File: src/rtl/mem_arb_pkg.sv
// Shared types for the memory-port arbiter.
//
// Contents:
//   arb_state_e             - transaction FSM states (idle, address phase, data phase)
//   owner_e                 - which requester owns the in-flight transaction
//   SizeByte/SizeHalf/Word  - encodings of the 2-bit access-size field
//   StreakW                 - width of the MEM-grant streak counter (limit is at most 15)
//   streak_after_mem_grant  - streak update applied when MEM wins arbitration
package mem_arb_pkg;

   typedef enum logic [1:0] {
      StIdle = 2'd0,
      StAddr = 2'd1,
      StData = 2'd2
   } arb_state_e;

   typedef enum logic [1:0] {
      OwnNone = 2'd0,
      OwnIf   = 2'd1,
      OwnMem  = 2'd2
   } owner_e;

   localparam logic [1:0] SizeByte = 2'd0;
   localparam logic [1:0] SizeHalf = 2'd1;
   localparam logic [1:0] SizeWord = 2'd2;

   localparam int unsigned StreakW = 4;

   // A MEM win only counts against IF when IF was actually waiting; otherwise
   // the streak restarts. The count saturates at the limit.
   function automatic logic [StreakW-1:0] streak_after_mem_grant(
      input logic [StreakW-1:0] streak,
      input logic               inst_waiting,
      input logic [StreakW-1:0] max_streak
   );
      if (!inst_waiting) begin
         return '0;
      end
      if (streak >= max_streak) begin
         return max_streak;
      end
      return streak + 1'b1;
   endfunction

endpackage

File: src/rtl/mem_port_arbiter_if.sv
// Bus bundle for the memory-port arbiter.
//
// Groups the two requester handshakes (instruction fetch, data access), the
// shared SRAM-like port and the stall requests towards the stall controller.
//   master - the arbiter's view: consumes requests and port responses, drives
//            completions, the port request and the stall requests.
//   slave  - the environment's view (pipeline stages and memory together).
interface mem_port_arbiter_if #(
   parameter int unsigned AddrW = 32,
   parameter int unsigned DataW = 32
);

   // Instruction-fetch requester
   logic             inst_req;
   logic [AddrW-1:0] inst_addr;
   logic [DataW-1:0] inst_rdata;
   logic             inst_done;

   // Data-access requester
   logic             data_req;
   logic             data_wr;
   logic [1:0]       data_size;
   logic [AddrW-1:0] data_addr;
   logic [DataW-1:0] data_wdata;
   logic [DataW-1:0] data_rdata;
   logic             data_done;

   // Shared memory port
   logic             mem_req;
   logic             mem_wr;
   logic [1:0]       mem_size;
   logic [AddrW-1:0] mem_addr;
   logic [DataW-1:0] mem_wdata;
   logic             mem_addr_ok;
   logic             mem_data_ok;
   logic [DataW-1:0] mem_rdata;

   // Stall requests
   logic             stall_req_if;
   logic             stall_req_mem;

   modport master (
      input  inst_req, inst_addr,
      output inst_rdata, inst_done,
      input  data_req, data_wr, data_size, data_addr, data_wdata,
      output data_rdata, data_done,
      output mem_req, mem_wr, mem_size, mem_addr, mem_wdata,
      input  mem_addr_ok, mem_data_ok, mem_rdata,
      output stall_req_if, stall_req_mem
   );

   modport slave (
      output inst_req, inst_addr,
      input  inst_rdata, inst_done,
      output data_req, data_wr, data_size, data_addr, data_wdata,
      input  data_rdata, data_done,
      input  mem_req, mem_wr, mem_size, mem_addr, mem_wdata,
      output mem_addr_ok, mem_data_ok, mem_rdata,
      input  stall_req_if, stall_req_mem
   );

endinterface

File: src/rtl/mem_port_arbiter.sv
// Memory-port arbiter: shares one SRAM-like port between instruction fetch (IF)
// and data access (MEM), one transaction at a time.
//
// Ports:
//   clk_i   - clock, all state updates on the rising edge
//   rst_ni  - asynchronous active-low reset
//   bus_io  - mem_port_arbiter_if.master: requester handshakes, memory port,
//             stall requests
//
// Arbitration happens only in idle. MEM wins ties unless it has already won
// MaxDataStreak consecutive arbitrations while IF was waiting, in which case IF
// wins. A granted request is latched into the port registers, which hold steady
// until the port accepts the address. Completion, read data and stall requests
// are combinational so a zero-wait port finishes in the first request cycle.
module mem_port_arbiter
   import mem_arb_pkg::*;
#(
   parameter int unsigned AddrW         = 32,
   parameter int unsigned DataW         = 32,
   parameter int unsigned MaxDataStreak = 3
) (
   input  logic               clk_i,
   input  logic               rst_ni,
   mem_port_arbiter_if.master bus_io
);

   localparam logic [StreakW-1:0] MaxStreak = StreakW'(MaxDataStreak);

   arb_state_e         state_q;
   owner_e             owner_q;
   logic [StreakW-1:0] streak_q;

   logic               mem_req_q;
   logic               mem_wr_q;
   logic [1:0]         mem_size_q;
   logic [AddrW-1:0]   mem_addr_q;
   logic [DataW-1:0]   mem_wdata_q;

   logic               if_wins;
   logic               grant_if;
   logic               grant_mem;
   logic               xfer_done;
   logic               inst_done;
   logic               data_done;

   // ------------------------------------------------------------------------
   // Arbitration (meaningful only in idle)
   // ------------------------------------------------------------------------
   always_comb begin
      if_wins   = bus_io.inst_req && (!bus_io.data_req || (streak_q >= MaxStreak));
      grant_if  = (state_q == StIdle) && if_wins;
      grant_mem = (state_q == StIdle) && bus_io.data_req && !if_wins;
   end

   // Data-ok only counts once the address is (or is being) accepted; a stray
   // data-ok in idle or in an unaccepted address phase is ignored.
   always_comb begin
      xfer_done = bus_io.mem_data_ok &&
                  (((state_q == StAddr) && bus_io.mem_addr_ok) || (state_q == StData));
   end

   // ------------------------------------------------------------------------
   // Transaction FSM with registered port outputs
   // ------------------------------------------------------------------------
   always_ff @(posedge clk_i or negedge rst_ni) begin
      if (!rst_ni) begin
         state_q     <= StIdle;
         owner_q     <= OwnNone;
         streak_q    <= '0;
         mem_req_q   <= 1'b0;
         mem_wr_q    <= 1'b0;
         mem_size_q  <= 2'd0;
         mem_addr_q  <= '0;
         mem_wdata_q <= '0;
      end else begin
         unique case (state_q)
            StIdle: begin
               if (grant_mem) begin
                  state_q     <= StAddr;
                  owner_q     <= OwnMem;
                  streak_q    <= streak_after_mem_grant(streak_q, bus_io.inst_req, MaxStreak);
                  mem_req_q   <= 1'b1;
                  mem_wr_q    <= bus_io.data_wr;
                  mem_size_q  <= bus_io.data_size;
                  mem_addr_q  <= bus_io.data_addr;
                  mem_wdata_q <= bus_io.data_wdata;
               end else if (grant_if) begin
                  state_q     <= StAddr;
                  owner_q     <= OwnIf;
                  streak_q    <= '0;
                  mem_req_q   <= 1'b1;
                  mem_wr_q    <= 1'b0;
                  mem_size_q  <= SizeWord;
                  mem_addr_q  <= bus_io.inst_addr;
                  mem_wdata_q <= '0;
               end
            end

            StAddr: begin
               if (bus_io.mem_addr_ok) begin
                  mem_req_q <= 1'b0;
                  if (bus_io.mem_data_ok) begin
                     state_q <= StIdle;
                     owner_q <= OwnNone;
                  end else begin
                     state_q <= StData;
                  end
               end
            end

            StData: begin
               if (bus_io.mem_data_ok) begin
                  state_q <= StIdle;
                  owner_q <= OwnNone;
               end
            end

            default: begin
               state_q   <= StIdle;
               owner_q   <= OwnNone;
               mem_req_q <= 1'b0;
            end
         endcase
      end
   end

   // ------------------------------------------------------------------------
   // Port outputs
   // ------------------------------------------------------------------------
   assign bus_io.mem_req   = mem_req_q;
   assign bus_io.mem_wr    = mem_wr_q;
   assign bus_io.mem_size  = mem_size_q;
   assign bus_io.mem_addr  = mem_addr_q;
   assign bus_io.mem_wdata = mem_wdata_q;

   // ------------------------------------------------------------------------
   // Completion, read data and stall requests
   // ------------------------------------------------------------------------
   // Gated by reset so a requester holding its level request while reset is
   // asserted does not see a stall or completion.
   assign inst_done = rst_ni && (owner_q == OwnIf)  && xfer_done;
   assign data_done = rst_ni && (owner_q == OwnMem) && xfer_done;

   assign bus_io.inst_done  = inst_done;
   assign bus_io.data_done  = data_done;
   assign bus_io.inst_rdata = inst_done ? bus_io.mem_rdata : '0;
   assign bus_io.data_rdata = data_done ? bus_io.mem_rdata : '0;

   assign bus_io.stall_req_if  = rst_ni && bus_io.inst_req && !inst_done;
   assign bus_io.stall_req_mem = rst_ni && bus_io.data_req && !data_done;

endmodule

File: src/flat_wrapper.sv
// flat-port wrapper written by rule: the top's interface ports become plain ports
module mem_port_arbiter_flat import mem_arb_pkg::*;
#(
   parameter int unsigned AddrW         = 32,
   parameter int unsigned DataW         = 32,
   parameter int unsigned MaxDataStreak = 3
)
  (clk_i, rst_ni, bus_io_inst_req, bus_io_inst_addr, bus_io_inst_rdata, bus_io_inst_done, bus_io_data_req, bus_io_data_wr, bus_io_data_size, bus_io_data_addr, bus_io_data_wdata, bus_io_data_rdata, bus_io_data_done, bus_io_mem_req, bus_io_mem_wr, bus_io_mem_size, bus_io_mem_addr, bus_io_mem_wdata, bus_io_mem_addr_ok, bus_io_mem_data_ok, bus_io_mem_rdata, bus_io_stall_req_if, bus_io_stall_req_mem);
  mem_port_arbiter_if #(.AddrW(AddrW), .DataW(DataW)) bus_io_i ();
  input  logic clk_i;
  input  logic rst_ni;
  input wire logic [$bits(bus_io_i.inst_req)-1:0] bus_io_inst_req;
  input wire logic [$bits(bus_io_i.inst_addr)-1:0] bus_io_inst_addr;
  output wire logic [$bits(bus_io_i.inst_rdata)-1:0] bus_io_inst_rdata;
  output wire logic [$bits(bus_io_i.inst_done)-1:0] bus_io_inst_done;
  input wire logic [$bits(bus_io_i.data_req)-1:0] bus_io_data_req;
  input wire logic [$bits(bus_io_i.data_wr)-1:0] bus_io_data_wr;
  input wire logic [$bits(bus_io_i.data_size)-1:0] bus_io_data_size;
  input wire logic [$bits(bus_io_i.data_addr)-1:0] bus_io_data_addr;
  input wire logic [$bits(bus_io_i.data_wdata)-1:0] bus_io_data_wdata;
  output wire logic [$bits(bus_io_i.data_rdata)-1:0] bus_io_data_rdata;
  output wire logic [$bits(bus_io_i.data_done)-1:0] bus_io_data_done;
  output wire logic [$bits(bus_io_i.mem_req)-1:0] bus_io_mem_req;
  output wire logic [$bits(bus_io_i.mem_wr)-1:0] bus_io_mem_wr;
  output wire logic [$bits(bus_io_i.mem_size)-1:0] bus_io_mem_size;
  output wire logic [$bits(bus_io_i.mem_addr)-1:0] bus_io_mem_addr;
  output wire logic [$bits(bus_io_i.mem_wdata)-1:0] bus_io_mem_wdata;
  input wire logic [$bits(bus_io_i.mem_addr_ok)-1:0] bus_io_mem_addr_ok;
  input wire logic [$bits(bus_io_i.mem_data_ok)-1:0] bus_io_mem_data_ok;
  input wire logic [$bits(bus_io_i.mem_rdata)-1:0] bus_io_mem_rdata;
  output wire logic [$bits(bus_io_i.stall_req_if)-1:0] bus_io_stall_req_if;
  output wire logic [$bits(bus_io_i.stall_req_mem)-1:0] bus_io_stall_req_mem;
  assign bus_io_i.inst_req = bus_io_inst_req;
  assign bus_io_i.inst_addr = bus_io_inst_addr;
  assign bus_io_inst_rdata = bus_io_i.inst_rdata;
  assign bus_io_inst_done = bus_io_i.inst_done;
  assign bus_io_i.data_req = bus_io_data_req;
  assign bus_io_i.data_wr = bus_io_data_wr;
  assign bus_io_i.data_size = bus_io_data_size;
  assign bus_io_i.data_addr = bus_io_data_addr;
  assign bus_io_i.data_wdata = bus_io_data_wdata;
  assign bus_io_data_rdata = bus_io_i.data_rdata;
  assign bus_io_data_done = bus_io_i.data_done;
  assign bus_io_mem_req = bus_io_i.mem_req;
  assign bus_io_mem_wr = bus_io_i.mem_wr;
  assign bus_io_mem_size = bus_io_i.mem_size;
  assign bus_io_mem_addr = bus_io_i.mem_addr;
  assign bus_io_mem_wdata = bus_io_i.mem_wdata;
  assign bus_io_i.mem_addr_ok = bus_io_mem_addr_ok;
  assign bus_io_i.mem_data_ok = bus_io_mem_data_ok;
  assign bus_io_i.mem_rdata = bus_io_mem_rdata;
  assign bus_io_stall_req_if = bus_io_i.stall_req_if;
  assign bus_io_stall_req_mem = bus_io_i.stall_req_mem;
  mem_port_arbiter #(.AddrW(AddrW), .DataW(DataW), .MaxDataStreak(MaxDataStreak)) u_core (.clk_i(clk_i), .rst_ni(rst_ni), .bus_io(bus_io_i));
endmodule
File: config.mk
export PLATFORM = asap7
export DESIGN_NAME = mem_port_arbiter_flat
export DESIGN_NICKNAME = d
export VERILOG_FILES = /design/src/rtl/mem_arb_pkg.sv /design/src/rtl/mem_port_arbiter_if.sv /design/src/rtl/mem_port_arbiter.sv /design/src/flat_wrapper.sv
export SDC_FILE = /design/constraint.sdc
export NUM_CORES = 1
export LEC_CHECK = 0
export BUFFER_PORTS_ARGS = -buffer_cell BUFx2_ASAP7_75t_R
export CAP_MARGIN = 20
export CORE_MARGIN = 1
export CORE_UTILIZATION = 50
export CORNER = WC
export DETAILED_ROUTE_END_ITERATION = 12
export GPL_TIMING_DRIVEN = 0
export PLACE_DENSITY_LB_ADDON = 0.1
export RECOVER_POWER = 25
export SYNTH_ARGS = -nofsm -noshare
export SYNTH_HDL_FRONTEND = slang
export SYNTH_SLANG_ARGS = --single-unit
File: constraint.sdc
# times in ps, capacitances in fF
create_clock -name clk_i -period 1169 [get_ports clk_i]
set_input_delay 116.9 -clock clk_i [delete_from_list [all_inputs] [get_ports clk_i]]
set_output_delay 116.9 -clock clk_i [all_outputs]
set_load 2 [all_outputs]
---- Word-level counts from Yosys, hierarchy flattened ----
Index checks and enable logic that the tools add are counted.
storage, ports and cells
  logic and storage cells ................. 81
  latch bits .............................. 0
  ROM bits ................................ 0
  output and inout port bits .............. 136
  bits in registers ....................... 76
  memory bits (writable) .................. 0
  memories kept ........................... 0
operators by class
  shift-type cells ........................ 0
  $mul .................................... 0
  bitwise operators ....................... 1
  div/mod/pow operators ................... 0
  order comparisons ....................... 1
  equal/unequal tests ..................... 7
  reduce and logical (&&, ||, !) cells .... 26
  add/subtract/negate cells ............... 1
  muxes and demuxes ....................... 37
operators with widths
  operator               number
  $mux W32               6
  $mux W4                6
  $mux W2                10
  $logic_and A1 B1 Y1    14
  $mux W1                12
  $pmux W2 S3            2
  $reduce_and A3 Y1      2
  $add A4 B1 Y4 const B  1
  $eq A2 B1 Y1 const B   2
  $eq A2 B2 Y1 const B   2
  $ge A4 B2 Y1 const B   1
  $logic_not A1 Y1       4
  $ne A2 B2 Y1 const B   2
  $reduce_and A2 Y1      2
  $ne A3 B1 Y1 const B   1
  $pmux W1 S3            1
  $logic_not A2 Y1       1
  $logic_or A1 B1 Y1     2
  $reduce_bool A2 Y1     1
  $not A1 Y1             1

---- Longest topological paths before layout ----
Gate-level depths: netlist of run 1.
  word-level depth ........................ 13
  depth in mapped cells ................... 7

---- Worst setup path before layout of run 1 ----
No wires, ideal clock.
  path kind ............................... reg-to-output
  start point ............................. reg u_core.state_q[1]
  end point ............................... out bus_io_data_rdata[23]
  arrival time ............................ 348.6 ps
  cell stages (with the launch flop) ...... 7
  data required time ...................... 1052.1 ps
  setup slack ............................. 703.5 ps
  cell sequence ........................... DFFASRHQNx1 INVx1 AND2x2 OA211x2 BUFx2 BUFx2 AND2x2
on the way
  longest elaborated chain between the ends .. 6
  elaborated cells on any way between the ends .. 7
  classes of those cells .................. eq/ne: 2; mux: 1; reduce/logical: 4
RTL lines
  what                     RTL line                 text
  from (decl)              mem_port_arbiter.sv:29   arb_state_e state_q;
  from (signal assigned)   mem_port_arbiter.sv:67   state_q <= StIdle;
  from (signal assigned)   mem_port_arbiter.sv:79   state_q <= StAddr;
  from (signal assigned)   mem_port_arbiter.sv:88   state_q <= StAddr;
  $eq A2 B1 Y1             mem_port_arbiter.sv:59   (((state_q == StAddr) && bus_io.mem_addr_ok) || (state_q == StData));
  $logic_and A1 B1 Y1      mem_port_arbiter.sv:59
  $logic_or A1 B1 Y1 (*)   mem_port_arbiter.sv:59
  $logic_and A1 B1 Y1 (*)  mem_port_arbiter.sv:58   xfer_done = bus_io.mem_data_ok &&
  $logic_and A1 B1 Y1 (*)  mem_port_arbiter.sv:142  assign data_done = rst_ni && (owner_q == OwnMem) && xfer_done;
  net bus_io_data_done     flat_wrapper.sv:22       output wire logic [$bits(bus_io_i.data_done)-1:0] bus_io_data_done;
  $mux W32 (*)             mem_port_arbiter.sv:147  assign bus_io.data_rdata = data_done ? bus_io.mem_rdata : '0;
  to (decl)                flat_wrapper.sv:21       output wire logic [$bits(bus_io_i.data_rdata)-1:0] bus_io_data_rdata;
The timed path passes the listed nets; every way through them passes the cells marked *.

---- Final worst setup path of run 1 ----
  start point ............................. in rst_ni
  end point ............................... out bus_io_inst_rdata[19]
on the way
  longest elaborated chain between the ends .. 3
RTL lines
  what                              RTL line                 text
  from (decl)                       flat_wrapper.sv:11       input logic rst_ni;
  $logic_and A1 B1 Y1 (2 in a row)  mem_port_arbiter.sv:141  assign inst_done = rst_ni && (owner_q == OwnIf) && xfer_done;
  $mux W32                          mem_port_arbiter.sv:146  assign bus_io.inst_rdata = inst_done ? bus_io.mem_rdata : '0;
  to (decl)                         flat_wrapper.sv:14       output wire logic [$bits(bus_io_i.inst_rdata)-1:0] bus_io_inst_rdata;
Every way passes these cells.

==> summary.txt, run 1 <==
Power
  – Overall power: roughly 320 uW
  – PwrDens: 3680 nW/um^2
  – Max rail drop VDD: 1.96 mV
  – P_leak: approximately 1 uW

Die
  – Boundary pin count: about 270
  – Row Count: 40
  – Die height: between 10 and 15 um
  – Starting Density: roughly half
  – Core footprint: between 100 and 150 sq um
  – Die ar.: approximately 170 sq um
  – Chip Width: between 10 and 15 um

Run
  – Max-cap violations: 0

Placed design
  – Placed Area: 86.4 sq um
  – Post-DP HPWL: ~1.4 mm
  – # port buffers: between 200 and 300
  – Final GP Congestion: around 0.55

Worst hold path
  – Hold WC Path Type: primary input to async pin

Finish
  – Commonest non-fill, non-tap cell in the layout: BUFx2
  – Layout cell share with drive strength beyond 1: between 50% and 60%
  – Area grow syn2layout: 44.8%
  – Nets@finish: 943
  – Final-layout fill cell count: approximately 640
  – Most frequent cells in the layout: BUFx2 (303), INVx1 (77), DFFASRHQNx1 (74), TIEHIx1 (74), AND2x2 (69)
  – Cell area after layout: 87.5 sq um
  – ANT cells: 0

Detailed routing
  – Drt total wl: ~1.7 mm
  – Pre-antenna DRT Iters: 4
  – Vias/cell: 6.27
  – Number of nets with antenna violations after routing: 0
  – Drt drc: 0
  – Initial drt markers: ~150
  – Wire per inst: 1.86 um
  – Vias: 5,590

Critical path
  – Critical Path RT: 1052 ps
  – CP arrival: 603 ps
  – Crit start category: primary input
  – R2r endpoint: u_core.bus_io.mem_wdata[10]
  – CP endpoint: bus_io_inst_rdata[19]
  – Critical Path Start: rst_ni
  – Nature of the critical path endpoint: output pin
  – Setup slack, reg-to-reg: approximately 730 ps
  – Worst r2r path cells: 6
  – R2r startpoint: u_core.state_q[1]
  – CP Max Fanout: 31
  – Worst setup path class: primary input to output pin

Timing
  – Fin crit share: 61.6%
  – Final-report setup violation count: 0
  – Rel. slew slack: approximately a third
  – Pins over their slew limit: 0
  – Slew @ Worst Pin: between 200 and 250 ps
  – RSZ-0062 raised after global routing: no
  – Final Hold Vio Count: 0
  – Worst Skew: about 5.2 ps
  – Maximum clock rate: 1.39 GHz
  – Tmin final: 720 ps
  – Total negative setup slack: 0 ps

Global route
  – Overflow after GRT: 0
  – M4 usage: between 7 and 8%
  – Gr busiest metal: M2
  – Grt M3 use: 22.1%
  – M2 usage: ~24%
  – GRT Overall Usage: 11.9%
  – Number of global-route vias before repair: 5,500
  – First-pass GRT wire length: around 2.6 mm
  – Largest net degree at the start of global routing: 32

Clocking
  – Clock Path Buffers: 2
  – Skew-Pair Late Insertion Delay: approximately 90 ps
  – Setup bufs post-CTS: 0
  – Clock root buffer: BUFx4
  – Total CTS buffers: 9
  – Hold buffers post-CTS: 0
  – CTS tree: done
  – CTS sink cnt: 74
  – Reg clk slew, reported paths: 39 ps
  – Post_cts resized: 0
  – H-tree Lvls: 3

Logic synthesis
  – Netlist cell types: 23
  – Cell count after synthesis: between 400 and 500
  – Post-synthesis sequential area ratio: a little under half
  – Ys Warns: 1
  – Synth Register Bits: 74
  – Post-Syn Area: 60.4 sq um
  – Average size of a mapped cell: ~0.13 sq um

Outcome
  – Status: finished clean
metal layers:
layer  vias to the layer above  wire length [um]
M7                           -                 0
M6                           0                 0
M5                           0               154
M4                         156               292
M3                         500               716
M2                        2834               495
M1                        2100                 -
final cells by class:
class                      count  area [sq um]  share of cell area, %
timing repair buffer         274          20.0                   22.8
tie                           74          3.24                   3.70
clock inverter                 7         0.656                  0.750
sequential                    74          28.1                   32.1
tap                           80          2.33                   2.67
clock buffer                   9         0.919                   1.05
inverter                      77          3.37                   3.85
multi-input combinational    228          23.3                   26.6
buffer                        68          5.70                   6.51
sequential cells by signal, summed over array words and instances, names as in the netlist:
signal                   cells
u_core.bus_io.mem_addr      32
u_core.bus_io.mem_req        1
u_core.bus_io.mem_size       2
u_core.bus_io.mem_wdata     32
u_core.bus_io.mem_wr         1
u_core.owner_q               2
u_core.state_q               2
u_core.streak_q              2
cells by family after synthesis:
logic type	count (synthesis)	synth area share, %
flip-flops	74	46.4
AO/OA/AOI/OAI	80	16.2
AND/OR/NAND/NOR	148	22.3
other	1	0.0724
buffers and inverters	145	15.0
worst min path at each step:
stage | endpoint | slack (ps)
final | u_core.bus_io.mem_addr[20] | 37
after global routing | u_core.bus_io.mem_addr[17] | 35
after CTS | u_core.bus_io.mem_addr[20] | 30
after detailed placement | u_core.bus_io.mem_size[1] | 84
after global placement | u_core.bus_io.mem_size[1] | 83
after floorplan | u_core.bus_io.mem_size[1] | 80
through the flow:
step	std cells	util (%)	worst slack (ps)	hold slack, ps
2_1_floorplan	521	-	703	80.3
3_3_place_gp	873	72.5	415	83.4
3_5_place_dp	875	73.0	549	84.2
4_1_cts	891	74.3	549	30.2
5_1_grt	891	73.9	416	35.2
6_report	891	73.9	449	37.2
synth_stat cells (all sizes together):
| cell | instances | area share, % |
|---|---|---|
| OA21 | 1 | 0.17 |
| AND3 | 2 | 0.29 |
| BUF | 68 | 9.4 |
| AO221 | 1 | 0.24 |
| INV | 77 | 5.6 |
| AOI22 | 1 | 0.24 |
| NOR2 | 3 | 0.43 |
| OA211 | 35 | 6.8 |
| AO32 | 1 | 0.19 |
| AND4 | 1 | 0.17 |
| OR3 | 33 | 4.8 |
| OAI22 | 2 | 0.48 |
| OR2 | 2 | 0.29 |
| OR4 | 32 | 5.4 |
| NAND2 | 5 | 0.72 |
| AO22 | 34 | 7.4 |
| AO21 | 5 | 0.72 |
| AND2 | 70 | 10 |
| DFFASRHQN | 74 | 46 |
| TIEHI | 1 | 0.072 |
power breakdown:
part           switching (uW)  internal (uW)  total [uW]  leakage (uW)
registers                8.94           96.8         106         0.179
clock network            22.9           13.6        36.5        0.0258
logic                    84.7           93.7         179         0.797
total                     117            204         322          1.00
critical path: stages:
cell and delay, ps:
BUFx2 77, BUFx2 138, AND2x2 58, OA211x2 39, BUFx2 37, BUFx2 52
AND2x2 40, BUFx2 31
(Power assumes the default switching activity.)
==> inputs of run 2 (changes only) <==
Settings changed: CORE_UTILIZATION 50 to 42.
Clock period 1169 ps to 625 ps, I/O delays scaled along.
==> summary.txt, run 2 (same netlist as run 1, synthesis figures left out) <==
Timing
  – Tmin final: approximately 570 ps
  – Setup WS post-layout: 59.2 ps
  – Pins over their slew limit: 0
  – Fin crit share: between 90% and 100%
  – Final Hold Vio Count: 0
  – Slew @ Worst Pin: about 250 ps
  – Fin Hold WS: around 5.0 ps
  – Maximum clock rate: approximately 1.8 GHz
  – RSZ-0062 raised after global routing: no
  – Worst Skew: ~5.6 ps
  – Final-report setup violation count: 0
  – Rel. slew slack: 21.6%

Placed design
  – Final GP Congestion: roughly 0.63
  – # port buffers: around 270
  – Placed cell count: a little under 900
  – Dpl ws: between 100 and 150 ps
  – Post-DP HPWL: about 1.4 mm

Global route
  – GRT Overall Usage: a little over a tenth
  – Number of global-route vias before repair: about 5,500
  – Overflow after GRT: 0
  – Largest net degree at the start of global routing: 39
  – Gr busiest metal: M2
  – First-pass GRT wire length: between 2 and 3 mm
  – Grt M3 use: approximately a fifth
  – M2 usage: between 20 and 25%
  – M4 usage: 5.94%

Detailed routing
  – Pre-antenna DRT Iters: 4
  – Number of nets with antenna violations after routing: 0
  – Vias: 5,671
  – Wire length on M2: just under 600 um
  – Wire per inst: 1.83 um
  – Drt drc: 0
  – Initial drt markers: 98
  – Routed wl M3: between 700 and 800 um
  – Vias/cell: between 6 and 7
  – Drt total wl: ~1.7 mm
  – M4 wire length: approximately 270 um

Clocking
  – Reg clk slew, reported paths: 36 ps
  – Clock root buffer: BUFx4
  – H-tree Lvls: 3
  – Total CTS buffers: 9
  – Skew-Pair Late Insertion Delay: 93 ps
  – CTS sink cnt: 74
  – CTS tree: done
  – Clock Path Buffers: 2

Run
  – Max-cap violations: 0

Finish
  – Final cell utilization of the core: between 60% and 70%
  – Layout cell share with drive strength beyond 1: approximately three fifths
  – Commonest non-fill, non-tap cell in the layout: BUFx2
  – Final-layout fill cell count: between 700 and 800
  – Non-Filler Instances: approximately 940
  – Most frequent cells in the layout: BUFx2 (339), INVx1 (77), DFFASRHQNx1 (74), TIEHIx1 (74), AND2x2 (69)
  – Area grow syn2layout: 50.7%
  – FF+latch area: about 28 sq um
  – ANT cells: 0
  – Nets@finish: approximately 980
  – Area of the multi-input gates: between 20 and 25 sq um

Power
  – Sw Pwr: approximately 220 uW
  – Overall power: 613 uW
  – Comb pwr share: 55.0%
  – Flop pwr share: ~32%
  – P_leak: between 1 and 1.5 uW
  – PwrDens: roughly 6700 nW/um^2
  – Sw frac: a little over a third
  – Max rail drop VDD: about 1.7 mV
  – Internal: slightly below 400 uW
  – Clk pwr share: roughly 13%

Critical path
  – Critical Path RT: ~560 ps
  – CP Max Fanout: 10
  – CP Cell Sequence: INVx1, AND2x2, OA211x2, BUFx2, BUFx2, AND2x2, BUFx2
  – Crit start category: flip-flop
  – Cell mode on critical path: BUFx2
  – CP delay by family, top: buffers and inverters
  – CP bufs+invs: 4
  – Nature of the critical path endpoint: output pin
  – Worst setup path class: flip-flop to output pin
  – Crit-path max cell delay: 115 ps
  – Crit path max-delay cell type: DFFASRHQNx1
  – CP arrival: a little over 500 ps

Die
  – Die height: roughly 14 um
  – Starting Density: 42.6%
  – Core footprint: approximately 140 sq um
  – Die ar.: 196 sq um
  – Row Count: between 40 and 50
  – Chip Width: 14.0 um
  – Boundary pin count: 273

Outcome
  – Status: finished clean

Worst hold path
  – Hold WC Path Type: primary input to flip-flop
==> run 2: metrics by stage <==
step	setup TNS, ps	instance area, sq um
after floorplan	0	63.6
after global placement	-1476	86.0
after detailed placement	0	86.7
after CTS	0	91.3
after global routing	0	91.1
final	0	91.1
==> run 2: final cells by class <==
cell class / count / share of cell area, %
plain buffers: 68 / 6.26
clock buffers: 12 / 1.62
clock inverters: 4 / 0.432
inverters: 77 / 3.70
multi-input cells: 228 / 25.5
flip-flops and latches: 74 / 30.8
well taps: 88 / 2.82
tie cells: 74 / 3.55
repair buffers: 312 / 25.3
==> run 2: what timing repair did <==
| item | 4_1_cts | 5_1_grt |
|---|---|---|
| resized for setup | 0 | 0 |
| hold buffers | 38 | 0 |
| endpoints found under the setup margin | 0 | 0 |
| hold endpoints to repair | 46 | 0 |
| setup buffers | 0 | 0 |
==> run 2: path summary, 6_finish.rpt <==
check | from | end | slack [ps] | cells past startpoint
worst max-delay path | u_core.state_q[1] | bus_io_data_rdata[30] | 59 | 7
max in group asynchronous | rst_ni | u_core.bus_io.mem_wdata[27] | 490 | 3
worst max register to register | u_core.state_q[1] | u_core.bus_io.mem_wdata[14] | 189 | 6
worst min-delay path | bus_io_mem_addr_ok | u_core.state_q[0] | 5 | 3
min in group asynchronous | rst_ni | u_core.bus_io.mem_addr[9] | 11 | 3
worst min register to register | u_core.bus_io.mem_size[1] | u_core.bus_io.mem_size[1] | 83 | 1
==> run 2: tightest hold or removal path: stages <==
cell     delay [ps]
BUFx2            25
OR3x1            26
NAND2x1          11
==> run 2: power groups by stage <==
| stage | clock [uW] | sequential [uW] | combinational, uW |
|---|---|---|---|
| after detailed placement | 0 | 202 | 334 |
| after floorplan | 0 | 199 | 239 |
| after global routing | 82.2 | 201 | 354 |
| final | 77.4 | 198 | 337 |
| after global placement | 0 | 201 | 331 |
| after CTS | 78.8 | 198 | 339 |
==> run 2: per-layer routing <==
| layer | vias to the layer above | share of wire (%) |
|---|---|---|
| M7 | - | 0 |
| M6 | 0 | 0 |
| M5 | 4 | 7.7 |
| M4 | 138 | 16 |
| M3 | 455 | 42 |
| M2 | 2898 | 34 |
| M1 | 2176 | - |
==> inputs of run 3 (changes only) <==
==> constraint.sdc (replaced) <==
# times in ps, capacitances in fF
create_clock -name clk_i -period 625 [get_ports clk_i]
set_input_delay 156.25 -clock clk_i [delete_from_list [all_inputs] [get_ports clk_i]]
set_output_delay 156.25 -clock clk_i [all_outputs]
set_load 2 [all_outputs]
==> summary.txt, run 3 (same netlist as run 1, synthesis figures left out) <==
Critical path
  – CP Cell Sequence: BUFx3, AND3x1, OA211x2, BUFx6f, AND2x2, BUFx2
  – Worst r2r path cells: 8
  – R2r endpoint: u_core.bus_io.mem_wdata[14]
  – Crit path max-delay cell type: DFFASRHQNx1
  – Nature of the critical path endpoint: output pin
  – R2r startpoint: u_core.state_q[1]
  – Setup slack, reg-to-reg: 150 ps
  – CP delay by family, top: buffers and inverters
  – CP Max Fanout: 8
  – Critical Path RT: between 400 and 500 ps
  – Crit-path max cell delay: 104 ps
  – Worst setup path class: flip-flop to output pin
  – CP bufs+invs: 3
  – Crit start category: flip-flop
  – Critical Path Start: u_core.state_q[1]
  – CP arrival: ~450 ps

Placed design
  – # port buffers: 272
  – Placed cell count: just under 900
  – Post-DP HPWL: around 1.4 mm
  – Placed Area: slightly below 90 sq um
  – Final GP Congestion: 0.627

Finish
  – Area grow syn2layout: 48.5%
  – Final-layout fill cell count: approximately 780
  – Non-Filler Instances: a little over 900
  – Cell area after layout: around 90 sq um
  – ANT cells: 0
  – Nets@finish: about 950
  – Layout cell share with drive strength beyond 1: between 50% and 60%
  – Commonest non-fill, non-tap cell in the layout: BUFx2
  – Most frequent cells in the layout: BUFx2 (280), INVx1 (77), DFFASRHQNx1 (74), TIEHIx1 (74), AND2x2 (69)

Die
  – Boundary pin count: 273
  – Core footprint: between 100 and 150 sq um
  – Row Count: 44
  – Die height: 14.0 um
  – Die ar.: slightly below 200 sq um
  – Starting Density: between 40% and 50%
  – Chip Width: 14.0 um

Global route
  – GRT Overall Usage: around a tenth
  – Number of global-route vias before repair: approximately 5,400
  – Overflow after GRT: 0
  – Largest net degree at the start of global routing: 38
  – First-pass GRT wire length: ~2.6 mm

Timing
  – Final Hold Vio Count: 0
  – Tmin final: approximately 600 ps
  – Rel. slew slack: approximately a fifth
  – Final-report setup violation count: 0
  – Worst Skew: ~5.6 ps
  – Fin Hold WS: between 40 and 50 ps
  – RSZ-0062 raised after global routing: yes
  – Maximum clock rate: approximately 1.7 GHz
  – Fin crit share: between 90% and 100%
  – Pins over their slew limit: 0
  – Slew @ Worst Pin: 253 ps

Detailed routing
  – Drt drc: 0
  – Drt total wl: ~1.7 mm
  – Wire per inst: roughly 1.9 um
  – Vias/cell: about 6.1
  – Number of nets with antenna violations after routing: 0
  – Initial drt markers: 60
  – Vias: around 5,600
  – Pre-antenna DRT Iters: 3

Clocking
  – Reg clk slew, reported paths: 38 ps
  – Clock root buffer: BUFx4
  – Clock Path Buffers: 2
  – CTS tree: done
  – Hold buffers post-CTS: 0
  – CTS sink cnt: 74
  – Total CTS buffers: 9
  – Skew-Pair Late Insertion Delay: about 93 ps
  – H-tree Lvls: 3

Power
  – P_leak: approximately 1.1 uW
  – PwrDens: around 6800 nW/um^2
  – Max rail drop VDD: 1.75 mV

Worst hold path
  – Hold WC Path Type: primary input to async pin

Run
  – Max-cap violations: 0

Outcome
  – Status: finished clean
[run 3: cell types whose count changed in the layout (fill, tap and decap cells not counted)]
cell,delta
BUFx6f,+9
BUFx4f,+3
BUFx3,+20
BUFx16f,-1
BUFx2,-59
BUFx4,-1
[run 3: cell type report]
cell class | count | area [sq um] | share of cell area [%]
repair buffers | 285 | 21.5 | 23.9
multi-input cells | 228 | 23.3 | 25.9
inverters | 77 | 3.37 | 3.75
tie cells | 74 | 3.24 | 3.61
well taps | 88 | 2.57 | 2.86
flip-flops and latches | 74 | 28.1 | 31.2
clock inverters | 4 | 0.394 | 0.439
plain buffers | 66 | 5.93 | 6.61
clock buffers | 12 | 1.47 | 1.64
[run 3: stage by stage]
stage               setup TNS (ps)  utilization [%]  setup slack, ps  power (uW)
global placement            -13997             60.7             -217         532
detailed placement           -2497             61.1            -46.7         536
floorplan                        0                -              100         439
CTS                              0             63.3             2.39         617
finish                           0             63.3             20.4         614
global route                 -13.7             63.3            -1.53         638
[run 3: worst max-delay path by stage]
stage	end	slack, ps	cells past startpoint
after floorplan	bus_io_data_rdata[23]	100	5
after global placement	bus_io_data_rdata[30]	-217	7
after detailed placement	bus_io_inst_rdata[18]	-47	8
after CTS	bus_io_data_rdata[0]	2	7
after global routing	bus_io_data_rdata[1]	-2	6
final	bus_io_data_rdata[7]	20	6
[run 3: where the power goes]
group          switching (uW)  leakage (uW)  internal, uW
clock network            40.7        0.0324          36.9
registers                16.0         0.179           181
logic                     160         0.875           179
[run 3: per-layer routing]
| layer | track usage [%] | vias to the layer above | routed length [um] |
|---|---|---|---|
| M7 | 0 | - | 0 |
| M6 | 0 | 0 | 0 |
| M5 | 6.15 | 4 | 141 |
| M4 | 6.28 | 134 | 272 |
| M3 | 19.1 | 454 | 735 |
| M2 | 21.7 | 2862 | 591 |
| M1 | - | 2118 | - |
[run 3: what timing repair did]
item,CTS,global route
gates cloned,4,0
endpoints found under the setup margin,60,31
setup buffers,5,2
resized for setup,23,23
pin swaps,2,2
[run 3: worst reg2reg max path: cells and delay by family (launching register included)]
family                 cells  stage delay, ps
flip-flops                 1             104
AO/OA/AOI/OAI              1              46
AND/OR/NAND/NOR            2              67
buffers and inverters      5             230
